[config.mk]
export PLATFORM = ihp-sg13g2
export DESIGN_NAME = wb_arbiter2
export DESIGN_NICKNAME = d
export VERILOG_FILES = /design/src/rtl/wb_arbiter2.sv
export SDC_FILE = /design/constraint.sdc
export NUM_CORES = 1
export LEC_CHECK = 0
export BUFFER_PORTS_ARGS = -buffer_cell sg13g2_buf_2
export CAP_MARGIN = 30
export CORE_UTILIZATION = 32
export DETAILED_ROUTE_END_ITERATION = 6
export GPL_ROUTABILITY_DRIVEN = 0
export HOLD_SLACK_MARGIN = 0.05
export PLACE_DENSITY = 0.78
export SYNTH_ARGS = -nofsm -noshare
export SYNTH_HDL_FRONTEND = slang
export SYNTH_SLANG_ARGS = --single-unit
[constraint.sdc]
create_clock -name clk -period 0.9 [get_ports clk]
set_input_delay 0.045 -clock clk [delete_from_list [all_inputs] [get_ports clk]]
set_output_delay 0.045 -clock clk [all_outputs]
set_load 0.02 [all_outputs]
[src/rtl/wb_arbiter2.sv]
// Two-master Wishbone classic arbiter: whole-cycle grants, fair alternation under
// contention, and a stall timeout that answers the owner with a one-cycle err.
`timescale 1ns/1ps

module wb_arbiter2 #(
   parameter int AW      = 16,
   parameter int DW      = 16,
   parameter int TIMEOUT = 255
) (
   input  logic          clk,
   input  logic          rst_n,

   input  logic          m0_cyc,
   input  logic          m0_stb,
   input  logic          m0_we,
   input  logic [AW-1:0] m0_adr,
   input  logic [DW-1:0] m0_dat_i,
   output logic [DW-1:0] m0_dat_o,
   output logic          m0_ack,
   output logic          m0_err,

   input  logic          m1_cyc,
   input  logic          m1_stb,
   input  logic          m1_we,
   input  logic [AW-1:0] m1_adr,
   input  logic [DW-1:0] m1_dat_i,
   output logic [DW-1:0] m1_dat_o,
   output logic          m1_ack,
   output logic          m1_err,

   output logic          s_cyc,
   output logic          s_stb,
   output logic          s_we,
   output logic [AW-1:0] s_adr,
   output logic [DW-1:0] s_dat_o,
   input  logic [DW-1:0] s_dat_i,
   input  logic          s_ack,

   output logic [1:0]    grant
);

   // A zero TIMEOUT would give a zero-width counter; keep one bit that stays cleared.
   localparam int            CW     = (TIMEOUT > 0) ? $clog2(TIMEOUT + 1) : 1;
   localparam logic [CW-1:0] TO_VAL = CW'(TIMEOUT);
   localparam bit            TO_EN  = (TIMEOUT > 0);

   typedef enum logic [1:0] {
      IDLE = 2'b00,
      G0   = 2'b01,
      G1   = 2'b10
   } state_t;

   state_t        state, state_next;
   logic          last, last_next;
   logic [CW-1:0] cnt, cnt_next;
   logic          expired;

   // NOTE: sequential state uses non-blocking assignments so every register samples
   // the pre-edge values; blocking here would create order-dependent simulation races.
   always_ff @(posedge clk or negedge rst_n) begin
      if (!rst_n) begin
         state <= IDLE;
         last  <= 1'b1;
         cnt   <= '0;
      end else begin
         state <= state_next;
         last  <= last_next;
         cnt   <= cnt_next;
      end
   end

   // NOTE: every output of a combinational block gets a default first; a path that
   // leaves one unassigned would infer a latch.
   always_comb begin
      state_next = state;
      last_next  = last;
      unique case (state)
         IDLE: begin
            if (m0_cyc && m1_cyc) state_next = last ? G0 : G1;
            else if (m0_cyc)      state_next = G0;
            else if (m1_cyc)      state_next = G1;
         end
         G0: begin
            if (!m0_cyc) begin
               last_next  = 1'b0;
               state_next = m1_cyc ? G1 : IDLE;
            end
         end
         G1: begin
            if (!m1_cyc) begin
               last_next  = 1'b1;
               state_next = m0_cyc ? G0 : IDLE;
            end
         end
         default: state_next = IDLE;
      endcase
   end

   // An owner that lets go of cyc in the expiry cycle never sees err.
   always_comb begin
      expired = 1'b0;
      if (TO_EN && cnt == TO_VAL) begin
         unique case (state)
            G0:      expired = m0_cyc;
            G1:      expired = m1_cyc;
            default: expired = 1'b0;
         endcase
      end
   end

   always_comb begin
      s_cyc   = 1'b0;
      s_stb   = 1'b0;
      s_we    = 1'b0;
      s_adr   = '0;
      s_dat_o = '0;
      m0_ack  = 1'b0;
      m0_err  = 1'b0;
      m1_ack  = 1'b0;
      m1_err  = 1'b0;
      grant   = 2'b00;
      unique case (state)
         G0: begin
            s_cyc   = m0_cyc;
            s_stb   = m0_stb & ~expired;
            s_we    = m0_we;
            s_adr   = m0_adr;
            s_dat_o = m0_dat_i;
            m0_ack  = s_ack;
            m0_err  = expired;
            grant   = 2'b01;
         end
         G1: begin
            s_cyc   = m1_cyc;
            s_stb   = m1_stb & ~expired;
            s_we    = m1_we;
            s_adr   = m1_adr;
            s_dat_o = m1_dat_i;
            m1_ack  = s_ack;
            m1_err  = expired;
            grant   = 2'b10;
         end
         default: ;
      endcase
   end

   assign m0_dat_o = s_dat_i;
   assign m1_dat_o = s_dat_i;

   // s_stb is forced low in the err cycle, so the same clear term restarts the count.
   always_comb begin
      cnt_next = cnt;
      if (!TO_EN || state_next != state || s_ack || !s_stb) begin
         cnt_next = '0;
      end else if (cnt != TO_VAL) begin
         cnt_next = cnt + CW'(1);
      end
   end

endmodule

[ihp-sg13g2_excerpts/config.mk]
# Excerpt of ihp-sg13g2/config.mk
# A value set with ?= is a default, which the design's own settings replace.
export DONT_USE_CELLS += \
sg13g2_lgcp_1 \
sg13g2_sighold \
sg13g2_slgcp_1 \
sg13g2_dfrbp_2
export MIN_ROUTING_LAYER    ?= Metal2
export MAX_ROUTING_LAYER    ?= Metal5
[ihp-sg13g2_excerpts/tech.lef]
# Excerpt of ihp-sg13g2/lef/sg13g2_tech.lef
LAYER Metal1
  TYPE ROUTING ;
  DIRECTION HORIZONTAL ;
  PITCH 0.42 ;
  WIDTH 0.16 ;
END Metal1
LAYER Metal2
  TYPE ROUTING ;
  DIRECTION VERTICAL ;
  PITCH 0.48 ;
  WIDTH 0.20 ;
END Metal2
LAYER Metal3
  TYPE ROUTING ;
  DIRECTION HORIZONTAL ;
  PITCH 0.42 ;
  WIDTH 0.20 ;
END Metal3
LAYER Metal4
  TYPE ROUTING ;
  DIRECTION VERTICAL ;
  PITCH 0.48 ;
  WIDTH 0.20 ;
END Metal4
LAYER Metal5
  TYPE ROUTING ;
  DIRECTION HORIZONTAL ;
  PITCH 0.42 ;
  WIDTH 0.20 ;
END Metal5
# Excerpt of ihp-sg13g2/lef/sg13g2_stdcell.lef
SITE CoreSite
  CLASS CORE ;
  SIZE 0.48 BY 3.78 ;
END CoreSite
[ihp-sg13g2_excerpts/setRC.tcl]
# Excerpt of ihp-sg13g2/setRC.tcl
# kohm/um and pF/um, for estimates until the routed wires are extracted.
set_layer_rc -layer Metal2 -resistance 2.53519E-03 -capacitance 1.69121E-04
set_layer_rc -layer Metal3 -resistance 1.54329E-03 -capacitance 1.82832E-04
set_layer_rc -layer Metal4 -resistance 6.31424E-04 -capacitance 1.66454E-04
set_layer_rc -layer Metal5 -resistance 6.84051E-04 -capacitance 8.57431E-05
set_wire_rc -signal -resistance 2.07259E-03 -capacitance 1.73072E-04
set_wire_rc -clock -resistance 2.48603E-03 -capacitance 1.44812E-04
[ihp-sg13g2_excerpts/cells.lib]
/* An excerpt, not the whole library; the values are those that the flow read. It holds, for a
   selection of cell families, the type with the most instances after synthesis of run 1. It also
   covers part of the worst setup path after synthesis of run 1. Delay tables are given for some
   arcs of that path. The other tables are samples, cut to their first index points. Other cells,
   attributes and tables are omitted. */
/* ihp-sg13g2/lib/sg13g2_stdcell_typ_1p20V_25C.lib */
library (sg13g2_stdcell_typ_1p20V_25C) {
  delay_model : table_lookup;
  capacitive_load_unit (1,pf);
  leakage_power_unit : "1pW";
  time_unit : "1ns";
  voltage_unit : "1V";
  nom_temperature : 25;
  nom_voltage : 1.2;
  operating_conditions (sg13g2_stdcell_typ_1p20V_25C) {
    process : 1;
    temperature : 25;
    voltage : 1.2;
  }
  power_lut_template (POWER_7x7ds1) {
    variable_1 : input_transition_time;
    variable_2 : total_output_net_capacitance;
  }
  lu_table_template (TIMING_DELAY_7x7ds1) {
    variable_1 : input_net_transition;
    variable_2 : total_output_net_capacitance;
  }
  cell (sg13g2_a22oi_1) {
    area : 10.8486;
    cell_leakage_power : 138.865;
    pin (Y) {
      direction : "output";
      function : "!((A1*A2)+(B1*B2))";
      internal_power () {
        related_pin : "B2";
        rise_power (POWER_7x7ds1) {
          index_1 ("0.0186, 0.0966");
          index_2 ("0.001, 0.0234");
          values ( \
            "0.00281697, 0.00308297", \
            "0.0025287, 0.00283682" \
          );
        }
      }
    }
    pin (A1) {
      direction : "input";
      capacitance : 0.00310361;
    }
    pin (A2) {
      direction : "input";
      capacitance : 0.00309569;
    }
    pin (B1) {
      direction : "input";
      capacitance : 0.00303787;
    }
    pin (B2) {
      direction : "input";
      capacitance : 0.00301539;
    }
  }
  cell (sg13g2_buf_1) {
    area : 7.2576;
    cell_leakage_power : 110.317;
    pin (X) {
      direction : "output";
      function : "A";
    }
    pin (A) {
      direction : "input";
      capacitance : 0.00226339;
    }
  }
  cell (sg13g2_inv_1) {
    area : 5.4432;
    cell_leakage_power : 63.0032;
    pin (Y) {
      direction : "output";
      function : "!(A)";
    }
    pin (A) {
      direction : "input";
      capacitance : 0.00286745;
    }
  }
  cell (sg13g2_nand4_1) {
    area : 10.8864;
    pin (Y) {
      direction : "output";
      function : "!(A*B*C*D)";
      timing () {
        related_pin : "B";
        timing_sense : negative_unate;
        timing_type : combinational;
        cell_fall (TIMING_DELAY_7x7ds1) {
          index_1 ("0.0186, 0.0966, 0.174, 0.3294, 0.6408, 1.263, 2.5074");
          index_2 ("0.001, 0.0234, 0.039, 0.0648, 0.108, 0.18, 0.3");
          values ( \
            "0.0712232, 0.249198, 0.371532, 0.573904, 0.912287, 1.4768, 2.41725", \
            "0.0971045, 0.281225, 0.404159, 0.607289, 0.945852, 1.51009, 2.45048", \
            "0.115536, 0.311595, 0.435433, 0.638403, 0.97753, 1.54208, 2.48256", \
            "0.142168, 0.366828, 0.495835, 0.701153, 1.0408, 1.60588, 2.54714", \
            "0.179651, 0.458491, 0.602686, 0.821321, 1.16821, 1.73442, 2.67545", \
            "0.235331, 0.597597, 0.774187, 1.02576, 1.4034, 1.98936, 2.93715", \
            "0.322433, 0.80121, 1.02814, 1.34115, 1.78887, 2.44142, 3.4374" \
          );
        }
      }
    }
    pin (A) {
      direction : "input";
      capacitance : 0.00287103;
    }
    pin (B) {
      direction : "input";
      capacitance : 0.00301034;
    }
    pin (C) {
      direction : "input";
      capacitance : 0.00302907;
    }
    pin (D) {
      direction : "input";
      capacitance : 0.00299934;
    }
  }
  cell (sg13g2_or3_1) {
    area : 12.7008;
    pin (X) {
      direction : "output";
      function : "(A+B+C)";
      timing () {
        related_pin : "B";
        timing_sense : positive_unate;
        timing_type : combinational;
        cell_fall (TIMING_DELAY_7x7ds1) {
          index_1 ("0.0186, 0.0966, 0.174, 0.3294, 0.6408, 1.263, 2.5074");
          index_2 ("0.001, 0.0234, 0.039, 0.0648, 0.108, 0.18, 0.3");
          values ( \
            "0.128107, 0.203094, 0.240933, 0.300179, 0.396809, 0.556906, 0.823261", \
            "0.156272, 0.231527, 0.269774, 0.328907, 0.425563, 0.585704, 0.852069", \
            "0.177169, 0.254006, 0.292505, 0.351961, 0.448708, 0.608977, 0.87564", \
            "0.209146, 0.28931, 0.328312, 0.388304, 0.485781, 0.645965, 0.91237", \
            "0.253286, 0.340232, 0.380473, 0.440705, 0.538595, 0.699444, 0.966367", \
            "0.31122, 0.411361, 0.453286, 0.516435, 0.613602, 0.774322, 1.04102", \
            "0.38955, 0.50993, 0.557556, 0.623937, 0.725409, 0.886033, 1.15326" \
          );
        }
      }
    }
    pin (A) {
      direction : "input";
      capacitance : 0.00259423;
    }
    pin (B) {
      direction : "input";
      capacitance : 0.00252763;
    }
    pin (C) {
      direction : "input";
      capacitance : 0.00240308;
    }
  }
}
After elaboration in Yosys (flattened, before gate mapping)
Cells that the tools add are included.

cells by class
  add/subtract/negate cells = 1
  equality and inequality tests = 7
  muxes and demuxes = 25
  bitwise operators = 3
  reductions and logical operators = 8

operators with widths
  kind                   count
  $pmux W16 S2           2
  $mux W8                2
  $mux W2                7
  $add A8 B1 Y8 const B  1
  $eq A8 B8 Y1 const B   1
  $mux W1                8
  $ne A8 B8 Y1 const B   1
  $pmux W1 S2            4
  $pmux W2 S3            1
  $ne A2 B2 Y1 const B   2
  $pmux W2 S2            1
  $reduce_bool A2 Y1     2
  $reduce_and A3 Y1      1
  $and A1 B1 Y1          2
  $eq A2 B1 Y1 const B   1
  $eq A2 B2 Y1 const B   1
  $logic_not A2 Y1       1
  $logic_or A1 B1 Y1     2
  $ne A2 B2 Y1           1
  $logic_and A1 B1 Y1    1
  $logic_not A1 Y1       1
  $not A1 Y1             1

storage, ports and cells
  register bits after elaboration = 11
  logic and storage cells = 47

Logic depth before layout (Yosys ltp)
Gate-level depths: netlist of run 1.

  depth in word-level cells = 9
  mapped depth = 6
  mapped depth without buffers = 3

Least setup slack after synthesis of run 1
No wires, ideal clock.

  path kind = reg2reg
  start = register cnt[0]
  end = register cnt[6]
  path buffers = 0
  arrival = 0.722 ns
  clock period less this slack = 0.860 ns
  cell stages (with the launch flop) = 4
  library setup time = 0.138 ns
  setup slack = 0.040 ns
  cell sequence = dfrbpq_1 -> nand4_1 -> or3_1 -> a221oi_1

between the ends
  cells in the longest elaborated chain, start to end = 8

ends and longest elaborated chain
  element                                  RTL line  source
  start: declaration                       55        logic [CW-1:0] cnt, cnt_next;
  start signal: assignment                 68        cnt <= cnt_next;
  $eq A8 B8 Y1                             102       if (TO_EN && cnt == TO_VAL) begin
  $mux W1                                  102
  $not A1 Y1                               125, 135
  $and A1 B1 Y1, on equally long branches  135, 125
  $pmux W1 S2                              122       unique case (state)
  $logic_not A1 Y1                         153       if (!TO_EN || state_next != state || s_ack || !s_stb) begin
  $logic_or A1 B1 Y1                       153
  $mux W8 *                                153
  via cnt_next[6]                          55

Mark *: on every way through the listed nets, which the timed path passes. The rest lies on a longest branch. The select of a mux whose other input is x is not followed.
A chain may end at the register's enable or synchronous reset.

Final worst setup path of run 1
  start = register cnt[4]
  end = output m0_err

between the ends
  cells in the longest elaborated chain, start to end = 3

ends and longest elaborated chain
  element           RTL line  source
  $eq A8 B8 Y1      102
  $mux W1           102
  $mux W1           122
  end: declaration  20        output logic m0_err,

No other way between the ends.

Use of the excerpt's cells after synthesis of run 1
instances and area
  cell type                      count  area (µm²)
  inv_1                          38     206.8
  a22oi_1                        34     368.9
  buf_1                          33     239.5
  or3_1                          1      12.7
  nand4_1                        1      10.9
  types not in the excerpt (23)  73     1215.6
  all cells                      180    2054.4

Cell delays on the worst setup path before layout of run 1
No wires, ideal clock.

start of the path
  path kind = reg2reg
  launch clock arrival = 0.0000 ns

arc by arc
  cell type  arc       edges         input slew (ns)  load capacitance (pF)  cell delay (ns)
  dfrbpq_1   CLK to Q  rise to rise  0.0000           0.0199                 0.2024
  nand4_1    B to Y    rise to fall  0.0898           0.0153                 0.2118
  or3_1      B to X    fall to fall  0.2028           0.0030                 0.1899
  a221oi_1   B2 to Y   fall to rise  0.0370           0.0014                 0.1178

at the end point
  arrival = 0.7218 ns
  required time = 0.7620 ns
  setup slack = 0.0401 ns

==> results of run 1 <==
==> final cells by class <==
class                   count  area (µm²)
inverters                  38         209
flip-flops and latches     11         543
multi-input cells          87         969
repair buffers            149        2100
clock inverters             1        5.44
clock buffers               3        43.5
fillers                   250        2150
==> worst max-delay path: cells and delay by family (launching register included) <==
family / cells / cell delay, ns
simple gates: 3 / 0.53
flops: 1 / 0.24
buf+inv: 1 / 0.10
==> layer usage <==
| layer | wire (µm) | track usage, % |
|---|---|---|
| Metal2 | 4980 | 19.0 |
| Metal3 | 3750 | 9.87 |
| Metal4 | 770 | 0.0733 |
| Metal5 | 0 | 0 |
==> timing repair <==
item	in CTS	in global routing
setup buffers	11	2
pin swaps	15	25
setup endpoints to repair	45	49
gates resized for setup	43	35
endpoints found under the hold margin	0	0
cloned	0	0
==> layout by cell type, fill, tap and decap left out, types with 3 or more instances in the layout <==
cell	synthesis	layout
sg13g2_dfrbpq_1	11	9
sg13g2_and2_1	4	4
sg13g2_buf_4	1	5
sg13g2_nand3b_1	6	6
sg13g2_buf_1	33	15
sg13g2_nor3_1	6	4
sg13g2_a21oi_1	4	3
sg13g2_a22oi_1	34	34
sg13g2_inv_1	38	38
sg13g2_buf_16	0	6
sg13g2_buf_2	8	88
sg13g2_a221oi_1	4	4
sg13g2_buf_8	2	38
sg13g2_o21ai_1	6	6
==> power by group <==
group / internal, µW / switching [µW] / total (µW)
registers: 701 / 21.9 / 723
clock network: 126 / 116 / 242
logic: 896 / 673 / 1570
total: 1720 / 811 / 2530
==> flip-flops by register name, indices dropped and copies added, names as in the netlist <==
| name | cells |
|---|---|
| state | 2 |
| cnt | 8 |
| last | 1 |
==> kinds of logic (layout without fill, tap and decap cells) <==
kind of cell	after synthesis	count (layout)	synth area share, %
AO/OA/AOI/OAI	49	49	25.8
XOR/XNOR	4	4	2.83
buffers and inverters	82	191	28.3
flip-flops	11	11	26.2
AND/OR/NAND/NOR	34	34	16.9
==> metrics by stage <==
stage,instance area [µm²],power [µW]
global placement,2910,1600
finish,3870,2530
CTS,3410,2110
global route,3870,2630
floorplan,2060,1310
detailed placement,2910,1610
==> how the worst max path moves through the flow <==
stage | from | to | slack, ns | cells after the start
5_1_grt | cnt[4] | m0_err | -0.25 | 4
6_report | cnt[4] | m0_err | -0.19 | 4
3_5_place_dp | state[1] | s_dat_o[15] | -0.02 | 6
3_3_place_gp | state[0] | cnt[5] | 0.02 | 4
2_1_floorplan | cnt[0] | cnt[6] | 0.04 | 3
4_1_cts | state[0] | m1_err | -0.07 | 6
==> impl_summary.md, run 1 <==
CTS
The number of H-tree levels is 1. The clock reaches the later pin of the worst-skew pair after about 0.18 ns. The clock root buffer is sg13g2_buf_4.

TritonCTS built the clock tree. In this run the deepest clock path goes through 2 buffers. The clock net in this run drives a total of 11 sinks. Hold repair after CTS inserted 0 buffers. The number of buffers added by the clock tree synthesis step is 3. Clock-pin slew was measured on the worst setup and hold paths at roughly 0.05 ns.

Worst setup path
STA classifies the critical path endpoint as an output pin. The cell count of the worst reg-to-reg path is 5. Walking the worst path, the cells encountered are nand3_1, nor2_2, and3_1, buf_8. The internal reg-to-reg setup slack is -0.09 ns. The critical-path cell with the highest stage delay is sg13g2_dfrbpq_1. The startpoint identified for the worst register-to-register timing path is state[1].

The path type of the worst setup path is reg -> out. Data arrives at the worst endpoint at between 1 and 1.5 ns. The startpoint kind of the worst setup timing path is a flip-flop. Along the worst path, the maximum fanout reaches 5. The critical register-to-register path endpoint is cnt[4]. The data required time of the critical path is ~0.85 ns.

The maximum single-stage delay on the critical path is 0.24 ns.

STA
The final cycle utilization of the critical path is 121%. Setup repair after global routing could not meet its margin everywhere. The number of max-fanout violations in the final report is 0. Setup violations remaining at the end of the flow were counted as 47. The transition at the pin with the smallest max-transition slack is 0.222 ns. The worst-case setup margin in the final layout is -0.189 ns.

The hold violation count in the final report was 0. In the final timing run, aggregate negative setup slack is -4.92 ns. The time the final worst path needs with I/O delays and setup is 1.09 ns.

The worst clock skew is between 0.006 and 0.007 ns. Final hold analysis gives a worst-case slack of 0.0651 ns. The number of max-slew violations in the final report is 0.

Based on the critical path, the design can be clocked at up to 918 MHz. The worst relative slew slack is 91.1%.

Synth
The average size of a mapped cell is 11.4 µm². Synthesis produced a netlist with a net count of around 270. The number of instances in the synthesized netlist is 180.

The flip-flop and latch count after synthesis is 11. The cell taking the most area after synthesis is sg13g2_dfrbpq_1. After synthesis, the most frequently instantiated cells are sg13g2_inv_1 (38), sg13g2_a22oi_1 (34), sg13g2_buf_1 (33).

In this run the biggest area consumer among cell types represents between 20% and 30% of the synthesized area. Ranked by total cell area, the synthesized netlist is headed by sg13g2_dfrbpq_1 (26%), sg13g2_a22oi_1 (18%), sg13g2_buf_1 (12%), sg13g2_inv_1 (10%), sg13g2_nand3b_1 (3.7%). The register area share after synthesis is 26.2%. After synthesis the cells add up to 0.00206 mm². Yosys instantiated no cell more often than sg13g2_inv_1. The synthesis warning total is 1. The most used flip-flop cell after synthesis is sg13g2_dfrbpq_1. In this run, distinct cell masters in the synthesized netlist total 28.

GRT
The via count of the first global-routing pass is 1494. The initial antenna violation count was 0. The overall overflow remaining after global route is 0. Across every metal layer, demand over resource in global routing totals 6.95%.

Entering global routing, the biggest net connects 9 pins. The first-pass GRT wire length is a little over 10000 µm.

Min path
The tightest min-delay check is of the in -> async type.

Placed design
The worst slack at placement is -0.0235 ns. During placement, the flow inserted port buffers numbering 113. The total placed cells including tap cells is 273. The HPWL reported at the end of detailed placement is around 5800 µm.

Floorplan
The width of the chip is 115 µm. The floorplan core area is between 0.006 and 0.007 mm². The count of inserted tapcells is 0.

The vertical die dimension is 115 µm. 162 I/O pins were placed. For this configuration, the core starts out at a cell density of around 34%.

The floorplan has 20 rows. The overall die area is 0.0133 mm².

Power
Power spread over the standard cell area amounts to 654 mW/mm². Summed over all cells, the static leakage comes to 0.194 µW. VDD sags by at most 6230 µV.

Layout
After the last flow step, the layout net total stands at 379. The signed area change from the synthesized netlist to the final layout is 88.4%. The fraction of final layout cells with drive strength greater than 1 is 51.2%. The utilization after layout is between 60% and 70%.

The number of antenna repair diodes is 0. The finished layout holds 289 standard cells, fillers aside.

Routing
The number of search-and-repair iterations in the first detailed-routing pass is 4. The detailed router placed around 1800 vias in this run. After detailed routing, the average wire length per cell comes to 32.9 µm. Using the TritonRoute via totals, the vias-per-cell ratio works out to 6.11. The DRC violation total after the first TritonRoute iteration is approximately 130.

The post-detailed-route count of antenna-violating nets is 0. In the routed design, unresolved DRC markers number 0. The final wirelength is between 9000 and 10000 µm.

Run status
The final reports fail on setup timing. The run finished, with violations left.

Flow run
The max-cap check violation count is 0.
No activity file was read; power rests on OpenSTA's default activity.
==> inputs of run 2 (changes only) <==
--- a/config.mk
+++ b/config.mk
@@ -12,6 +12,7 @@
 export GPL_ROUTABILITY_DRIVEN = 0
 export HOLD_SLACK_MARGIN = 0.05
 export PLACE_DENSITY = 0.78
+export REMOVE_ABC_BUFFERS = 1
 export SYNTH_ARGS = -nofsm -noshare
 export SYNTH_HDL_FRONTEND = slang
 export SYNTH_SLANG_ARGS = --single-unit
==> impl_summary.md, run 2 (synthesis results as in run 1) <==
Floorplan
The top-level port count came to 162 (unchanged). The number of standard-cell rows in the floorplan is 20 (unchanged). The effective utilization at floorplan came to 34.1% (unchanged). The overall die area was 0.0133 mm² (unchanged). The vertical die dimension is 115 µm (unchanged). The width of the chip was 115 µm (unchanged).

The floorplan core area was 0.00602 mm² (unchanged). The count of inserted tapcells is 0 (unchanged).

CTS
The clock sink count came to 11 (unchanged). The cell sitting at the root of the clock tree is a sg13g2_buf_4. The quantity of hold-fixing buffers added after cts came to 0 (unchanged). The number of H-tree levels is 1 (unchanged). The number of buffers between clock root and the deepest sink is 2 (unchanged). The later-pin clock latency in the skew report came to 0.17 ns (about the same). The clock input transition at the sequential cells of the worst setup and hold paths is 0.04 ns (about the same). The number of buffers added by the clock tree synthesis step was 3 (unchanged). TritonCTS built the clock tree.

Routing
The post-detailed-route count of antenna-violating nets is 0 (unchanged). The detailed-route vias per instance is 6.04 (-1.1%). The number of search-and-repair iterations in the first detailed-routing pass is 4 (unchanged).

The wire length per cell is 34.3 µm (+4.2%). The DRC violation total after the first TritonRoute iteration is 155 (+23%). The final wirelength came to 10000 µm (+5.6%). The overall via count from detail_route is 1770 (+0.28%).

The post-detailed-route DRC marker count is 0 (unchanged).

Placed design
The total placed cells including tap cells is 269 (-1.5%). The placement-stage cell area is 0.00288 mm² (-0.81%). The HPWL reported at the end of detailed placement is 7210 µm (+25%). The count of input and output buffers is 113 (unchanged).

Layout
The non-filler instance count after layout is 293 (+1.4%). The signed area change from the synthesized netlist to the final layout was 88.3% (about the same). The number of antenna repair diodes is 0 (unchanged). The flip-flop count of the largest register after layout was 8 (unchanged). The largest registers in the layout are cnt x8, state x2, last x1. Leaving out fill and tap cells, the most frequent cells in the layout are sg13g2_buf_2 (93), sg13g2_buf_8 (43), sg13g2_inv_1 (35), sg13g2_a22oi_1 (34), sg13g2_buf_1 (14). Ranked by flip-flop count, first place goes to cnt.

The final design instance area without fill came to 0.00387 mm² (about the same). The filler cell count in the final layout is 267 (+6.8%). The count of nets after finishing was 383 (+1.1%). The most common library cell in the layout ignoring fill and taps is sg13g2_buf_2. The fraction of final layout cells with drive strength greater than 1 came to 54.6% (+3.4 points).

STA
The hold violation count in the final report was 0 (unchanged). The number of max-fanout violations in the final report is 0 (unchanged). The worst relative slew slack is 92.5% (+1.4 points).

The timing-limited maximum frequency is 890 MHz (-3.0%). The final cycle utilization of the critical path is 125% (+3.8 points). Setup repair after global routing could not meet its margin everywhere. The transition at the pin with the smallest max-transition slack is 0.187 ns (-0.0349 ns). The number of max-slew violations in the final report is 0 (unchanged). The worst clock skew came to 0.00145 ns (-0.00548 ns). The time the final worst path needs with I/O delays and setup was 1.12 ns (+0.0341 ns).

The worst-case setup margin in the final layout is -0.223 ns (-0.0341 ns). The total setup violations reported at the end of the flow is 47 (unchanged).

Worst setup path
The maximum fanout encountered on the critical timing path was 8 (+3). Tracing the worst setup path back leads to its startpoint at state[0]. The worst setup path is launched from a flip-flop.

The arrival time at the worst endpoint is 1.08 ns (+0.04 ns). By startpoint and endpoint, the worst setup path is classified as reg -> out. The data required time of the critical path is 0.85 ns (about the same).

The worst setup path is captured at an output pin. The launch point of the worst reg-to-reg path is state[0].

Min path
The class of the most critical hold timing path is in -> reg. In this run the most critical hold path is launched from m0_cyc.

GRT
The overall overflow remaining after global route is 0 (unchanged). The overall track demand over capacity in global routing is 9.15% (+2.2 points). The initial antenna violation count is 0 (unchanged). The first-pass GRT wire length is 12900 µm (+26%). The via count of the first global-routing pass came to 1673 (+12%). The largest net degree at the start of global routing is 9 (unchanged).

Run status
The final reports fail on setup timing. The flow ran to the end, but the final reports show violations.

Power
The highest ir drop seen on vdd is 6500 µV (+4.3%). The leakage power is 0.191 µW (-1.4%). The power density over the cells is 642 mW/mm² (-1.8%).

Flow run
The max-cap check violation count is 0 (unchanged).
-- run 2: cell types whose count changed in the layout (fill, tap and decap cells not counted), moves of 3 or more --
cell / delta
sg13g2_buf_16: -4
sg13g2_buf_2: +5
sg13g2_buf_8: +5
sg13g2_inv_1: -3
sg13g2_inv_2: +3
sg13g2_nor3_1: -3
sg13g2_nor3_2: +3
-- run 2: what timing repair did --
item	CTS	global route
pin swaps	18	16
setup endpoints to repair	49	49
setup buffers	17	6
gates resized for setup	61	22
-- run 2: worst paths after layout --
kind | to | slack (ns) | depth (start not counted)
max in group asynchronous | state[0] | 0.56 | 2
worst min-delay path | state[0] | 0.08 | 2
worst max register to register | cnt[7] | -0.14 | 6
worst min register to register | last | 0.32 | 2
worst max-delay path | s_we | -0.22 | 7
min in group asynchronous | cnt[0] | 0.10 | 1
-- run 2: routing by layer --
metal	wire [µm]	track usage, %	up-vias
Metal5	0	0	-
Metal4	395	0	0
Metal3	4260	14.8	67
Metal2	5380	22.7	887
Metal1	-	-	816
-- run 2: stage by stage --
stage	power (µW)	hold slack, ns	TNS (ns)	utilization [%]	setup slack (ns)
2_1_floorplan	1170	0.0900	-25.44	-	-0.860
3_3_place_gp	1610	0.0901	-0.0222	47.9	-0.00722
3_5_place_dp	1620	0.0901	-0.231	47.9	-0.0494
4_1_cts	2280	0.0764	-2.41	60.5	-0.0890
5_1_grt	2600	0.0792	-8.15	64.3	-0.282
6_report	2490	0.0762	-5.48	64.3	-0.223
-- run 2: critical path, stage by stage, from the launching register on --
cell             delay (ns)
sg13g2_dfrbpq_2        0.20
sg13g2_buf_1           0.08
sg13g2_nor2b_2         0.11
sg13g2_buf_8           0.13
sg13g2_buf_16          0.08
sg13g2_a22oi_1         0.10
sg13g2_inv_1           0.10
sg13g2_buf_8           0.10
-- run 2: cell type report --
type / instances / area [µm²] / area share [%]
Inverter: 38 / 214 / 5.53
Clock inverter: 1 / 5.44 / 0.141
Clock buffer: 3 / 43.5 / 1.12
Timing Repair Buffer: 153 / 2060 / 53.3
Multi-Input combinational cell: 87 / 1000 / 25.9
Sequential cell: 11 / 543 / 14.0
-- run 2: power by group --
| group | internal [µW] | total (µW) | switching (µW) |
|---|---|---|---|
| registers | 702 | 722 | 19.9 |
| clock network | 126 | 229 | 103 |
| logic | 885 | 1540 | 652 |
| total | 1710 | 2490 | 774 |
==> inputs of run 3 (changes only) <==
==> constraint.sdc (replaced) <==
create_clock -name clk -period 0.9 [get_ports clk]
set_input_delay 0.18 -clock clk [delete_from_list [all_inputs] [get_ports clk]]
set_output_delay 0.18 -clock clk [all_outputs]
set_load 0.02 [all_outputs]
==> impl_summary.md, run 3 (synthesis results as in run 1) <==
Layout
The largest registers in the layout are cnt x8, state x2, last x1. The count of nets after finishing is 388 (+1.3%). The utilization after layout is 64.2% (about the same). The flip-flop count of the largest register after layout was 8 (unchanged).

The fraction of final layout cells with drive strength greater than 1 is 53.7% (-0.92 points). In the layout the commonest cells are sg13g2_buf_2 (96), sg13g2_buf_8 (38), sg13g2_inv_1 (35), sg13g2_a22oi_1 (34), sg13g2_buf_1 (21). The non-filler instance count after layout is 298 (+1.7%). The signed area change from the synthesized netlist to the final layout came to 88.3% (about the same).

The most common library cell in the layout ignoring fill and taps is sg13g2_buf_2. The number of antenna repair diodes is 0 (unchanged). The largest register by flop count is cnt. The final design instance area without fill is 0.00387 mm² (about the same).

Routing
The post-detailed-route DRC marker count was 0 (unchanged). The final wirelength is 10000 µm (-0.14%). The overall via count from detail_route came to 1760 (-0.56%). The DRC violation total after the first TritonRoute iteration is 87 (-44%).

The post-detailed-route count of antenna-violating nets is 0 (unchanged). The number of search-and-repair iterations in the first detailed-routing pass is 4 (unchanged). The wire length per cell is 33.6 µm (-1.8%). The detailed-route vias per instance came to 5.91 (-2.2%).

GRT
The overall overflow remaining after global route is 0 (unchanged). The overall track demand over capacity in global routing was 9.18% (+0.032 points). The first-pass GRT wire length is 12800 µm (-0.17%). The initial antenna violation count is 0 (unchanged).

The largest net degree at the start of global routing is 9 (unchanged). The via count of the first global-routing pass is 1672 (-0.060%).

Worst setup path
The arrival time at the worst endpoint was 1.01 ns (-0.07 ns). The startpoint kind of the worst setup timing path is a flip-flop. The critical path goes through nor2b_2, buf_8, buf_8, a22oi_1, inv_2, buf_8. The maximum single-stage delay on the critical path is 0.20 ns (about the same). The type of destination of the critical path is an output pin. Among the stages of the critical path, the cell type that occurs most often is sg13g2_buf_8. The data required time of the critical path was 0.72 ns (-0.13 ns). The maximum fanout encountered on the critical timing path is 7 (-1). The critical-path cell with the highest stage delay is sg13g2_dfrbpq_2.

The path type of the worst setup path is reg -> out. The worst register-to-register path begins at state[1]. The source of the critical timing path is state[1].

STA
The transition at the pin with the smallest max-transition slack is 0.169 ns (-0.0181 ns). Setup repair after global routing could not meet its margin everywhere. The number of max-slew violations in the final report is 0 (unchanged). The number of max-fanout violations in the final report is 0 (unchanged). The hold violation count in the final report came to 0 (unchanged).

The timing-limited maximum frequency is 842 MHz (-5.4%). The worst relative slew slack is 93.3% (+0.72 points). The total setup violations reported at the end of the flow came to 49 (+4.3%). The time the final worst path needs with I/O delays and setup is 1.19 ns (+0.0644 ns).

The setup TNS was -9.97 ns (-4.49 ns). The final cycle utilization of the critical path is 132% (+7.2 points). The worst clock skew is 0.00480 ns (+0.00334 ns). The worst-case setup margin in the final layout is -0.288 ns (-0.0644 ns).

Run status
The checks that failed: setup timing. The run finished, with violations left.

Min path
The class of the most critical hold timing path is in -> async.

Floorplan
The overall die area came to 0.0133 mm² (unchanged). The effective utilization at floorplan is 34.1% (unchanged). The count of inserted tapcells is 0 (unchanged). The number of standard-cell rows in the floorplan is 20 (unchanged).

The floorplan core area was 0.00602 mm² (unchanged). The top-level port count was 162 (unchanged). The width of the chip is 115 µm (unchanged). The vertical die dimension is 115 µm (unchanged).

CTS
The clock tree from TritonCTS is built. The number of H-tree levels is 1 (unchanged). The tree is rooted in a sg13g2_buf_4. The clock sink count is 11 (unchanged). The number of buffers between clock root and the deepest sink came to 2 (unchanged). The later-pin clock latency in the skew report is 0.17 ns (about the same). The number of buffers added by the clock tree synthesis step came to 3 (unchanged). The clock input transition at the sequential cells of the worst setup and hold paths came to 0.05 ns (about the same).

Power
The highest ir drop seen on vdd is 6070 µV (-6.6%). The power density over the cells came to 630 mW/mm² (-1.9%). The power after layout was 2440 µW (-1.9%). The leakage power is 0.185 µW (-3.2%).

Placed design
The total placed cells including tap cells is 286 (+6.3%). The count of input and output buffers came to 113 (unchanged). The HPWL reported at the end of detailed placement is 7280 µm (+0.95%). The placement-stage cell area was 0.00306 mm² (+6.1%).

Flow run
The max-cap check violation count was 0 (unchanged).
[run 3: per-stage QoR]
step | hold slack, ns | setup WS [ns]
floorplan | 0.259 | -0.860
global placement | 0.301 | -0.0719
detailed placement | 0.314 | -0.0737
CTS | 0.205 | -0.208
global route | 0.206 | -0.332
finish | 0.204 | -0.288
[run 3: worst max-delay path, delay by kind of cell (launching register included)]
family | cells | cell delay (ns)
AO/OA/AOI/OAI | 1 | 0.11
buffers and inverters | 4 | 0.36
flip-flops | 1 | 0.20
AND/OR/NAND/NOR | 1 | 0.17
[run 3: area by class of cell]
class | instances | area (µm²)
Clock buffer | 3 | 43.5
Clock inverter | 1 | 5.44
Fill cell | 287 | 2150
Inverter | 38 | 214
Multi-Input combinational cell | 87 | 1010
Sequential cell | 11 | 543
Timing Repair Buffer | 158 | 2060
[run 3: power breakdown]
part / total [µW] / internal (µW) / switching (µW)
registers: 721 / 701 / 19.2
clock network: 232 / 126 / 106
logic: 1490 / 848 / 639
[run 3: final timing paths]
path,end,slack [ns],depth (start not counted)
hold reg to reg,last,0.33,2
max in group asynchronous,cnt[1],0.49,2
setup / recovery,s_adr[2],-0.29,6
hold / removal,state[1],0.20,1
min in group clk,state[0],0.21,2
setup reg to reg,cnt[7],-0.17,6
[run 3: per-layer routing]
| layer | GRT usage (%) | vias up | wire [µm] | part of all wire (%) |
|---|---|---|---|---|
| Metal5 | 0 | - | 0 | 0 |
| Metal4 | 0.513 | 0 | 562 | 5.6 |
| Metal3 | 14.3 | 88 | 4220 | 42 |
| Metal2 | 22.9 | 850 | 5240 | 52 |
| Metal1 | - | 822 | - | - |
[run 3: repair_timing]
item | 4_1_cts | 5_1_grt
pin swaps | 22 | 26
resized for setup | 45 | 26
hold buffers | 0 | 0
endpoints found under the setup margin | 49 | 52
setup buffers | 10 | 0
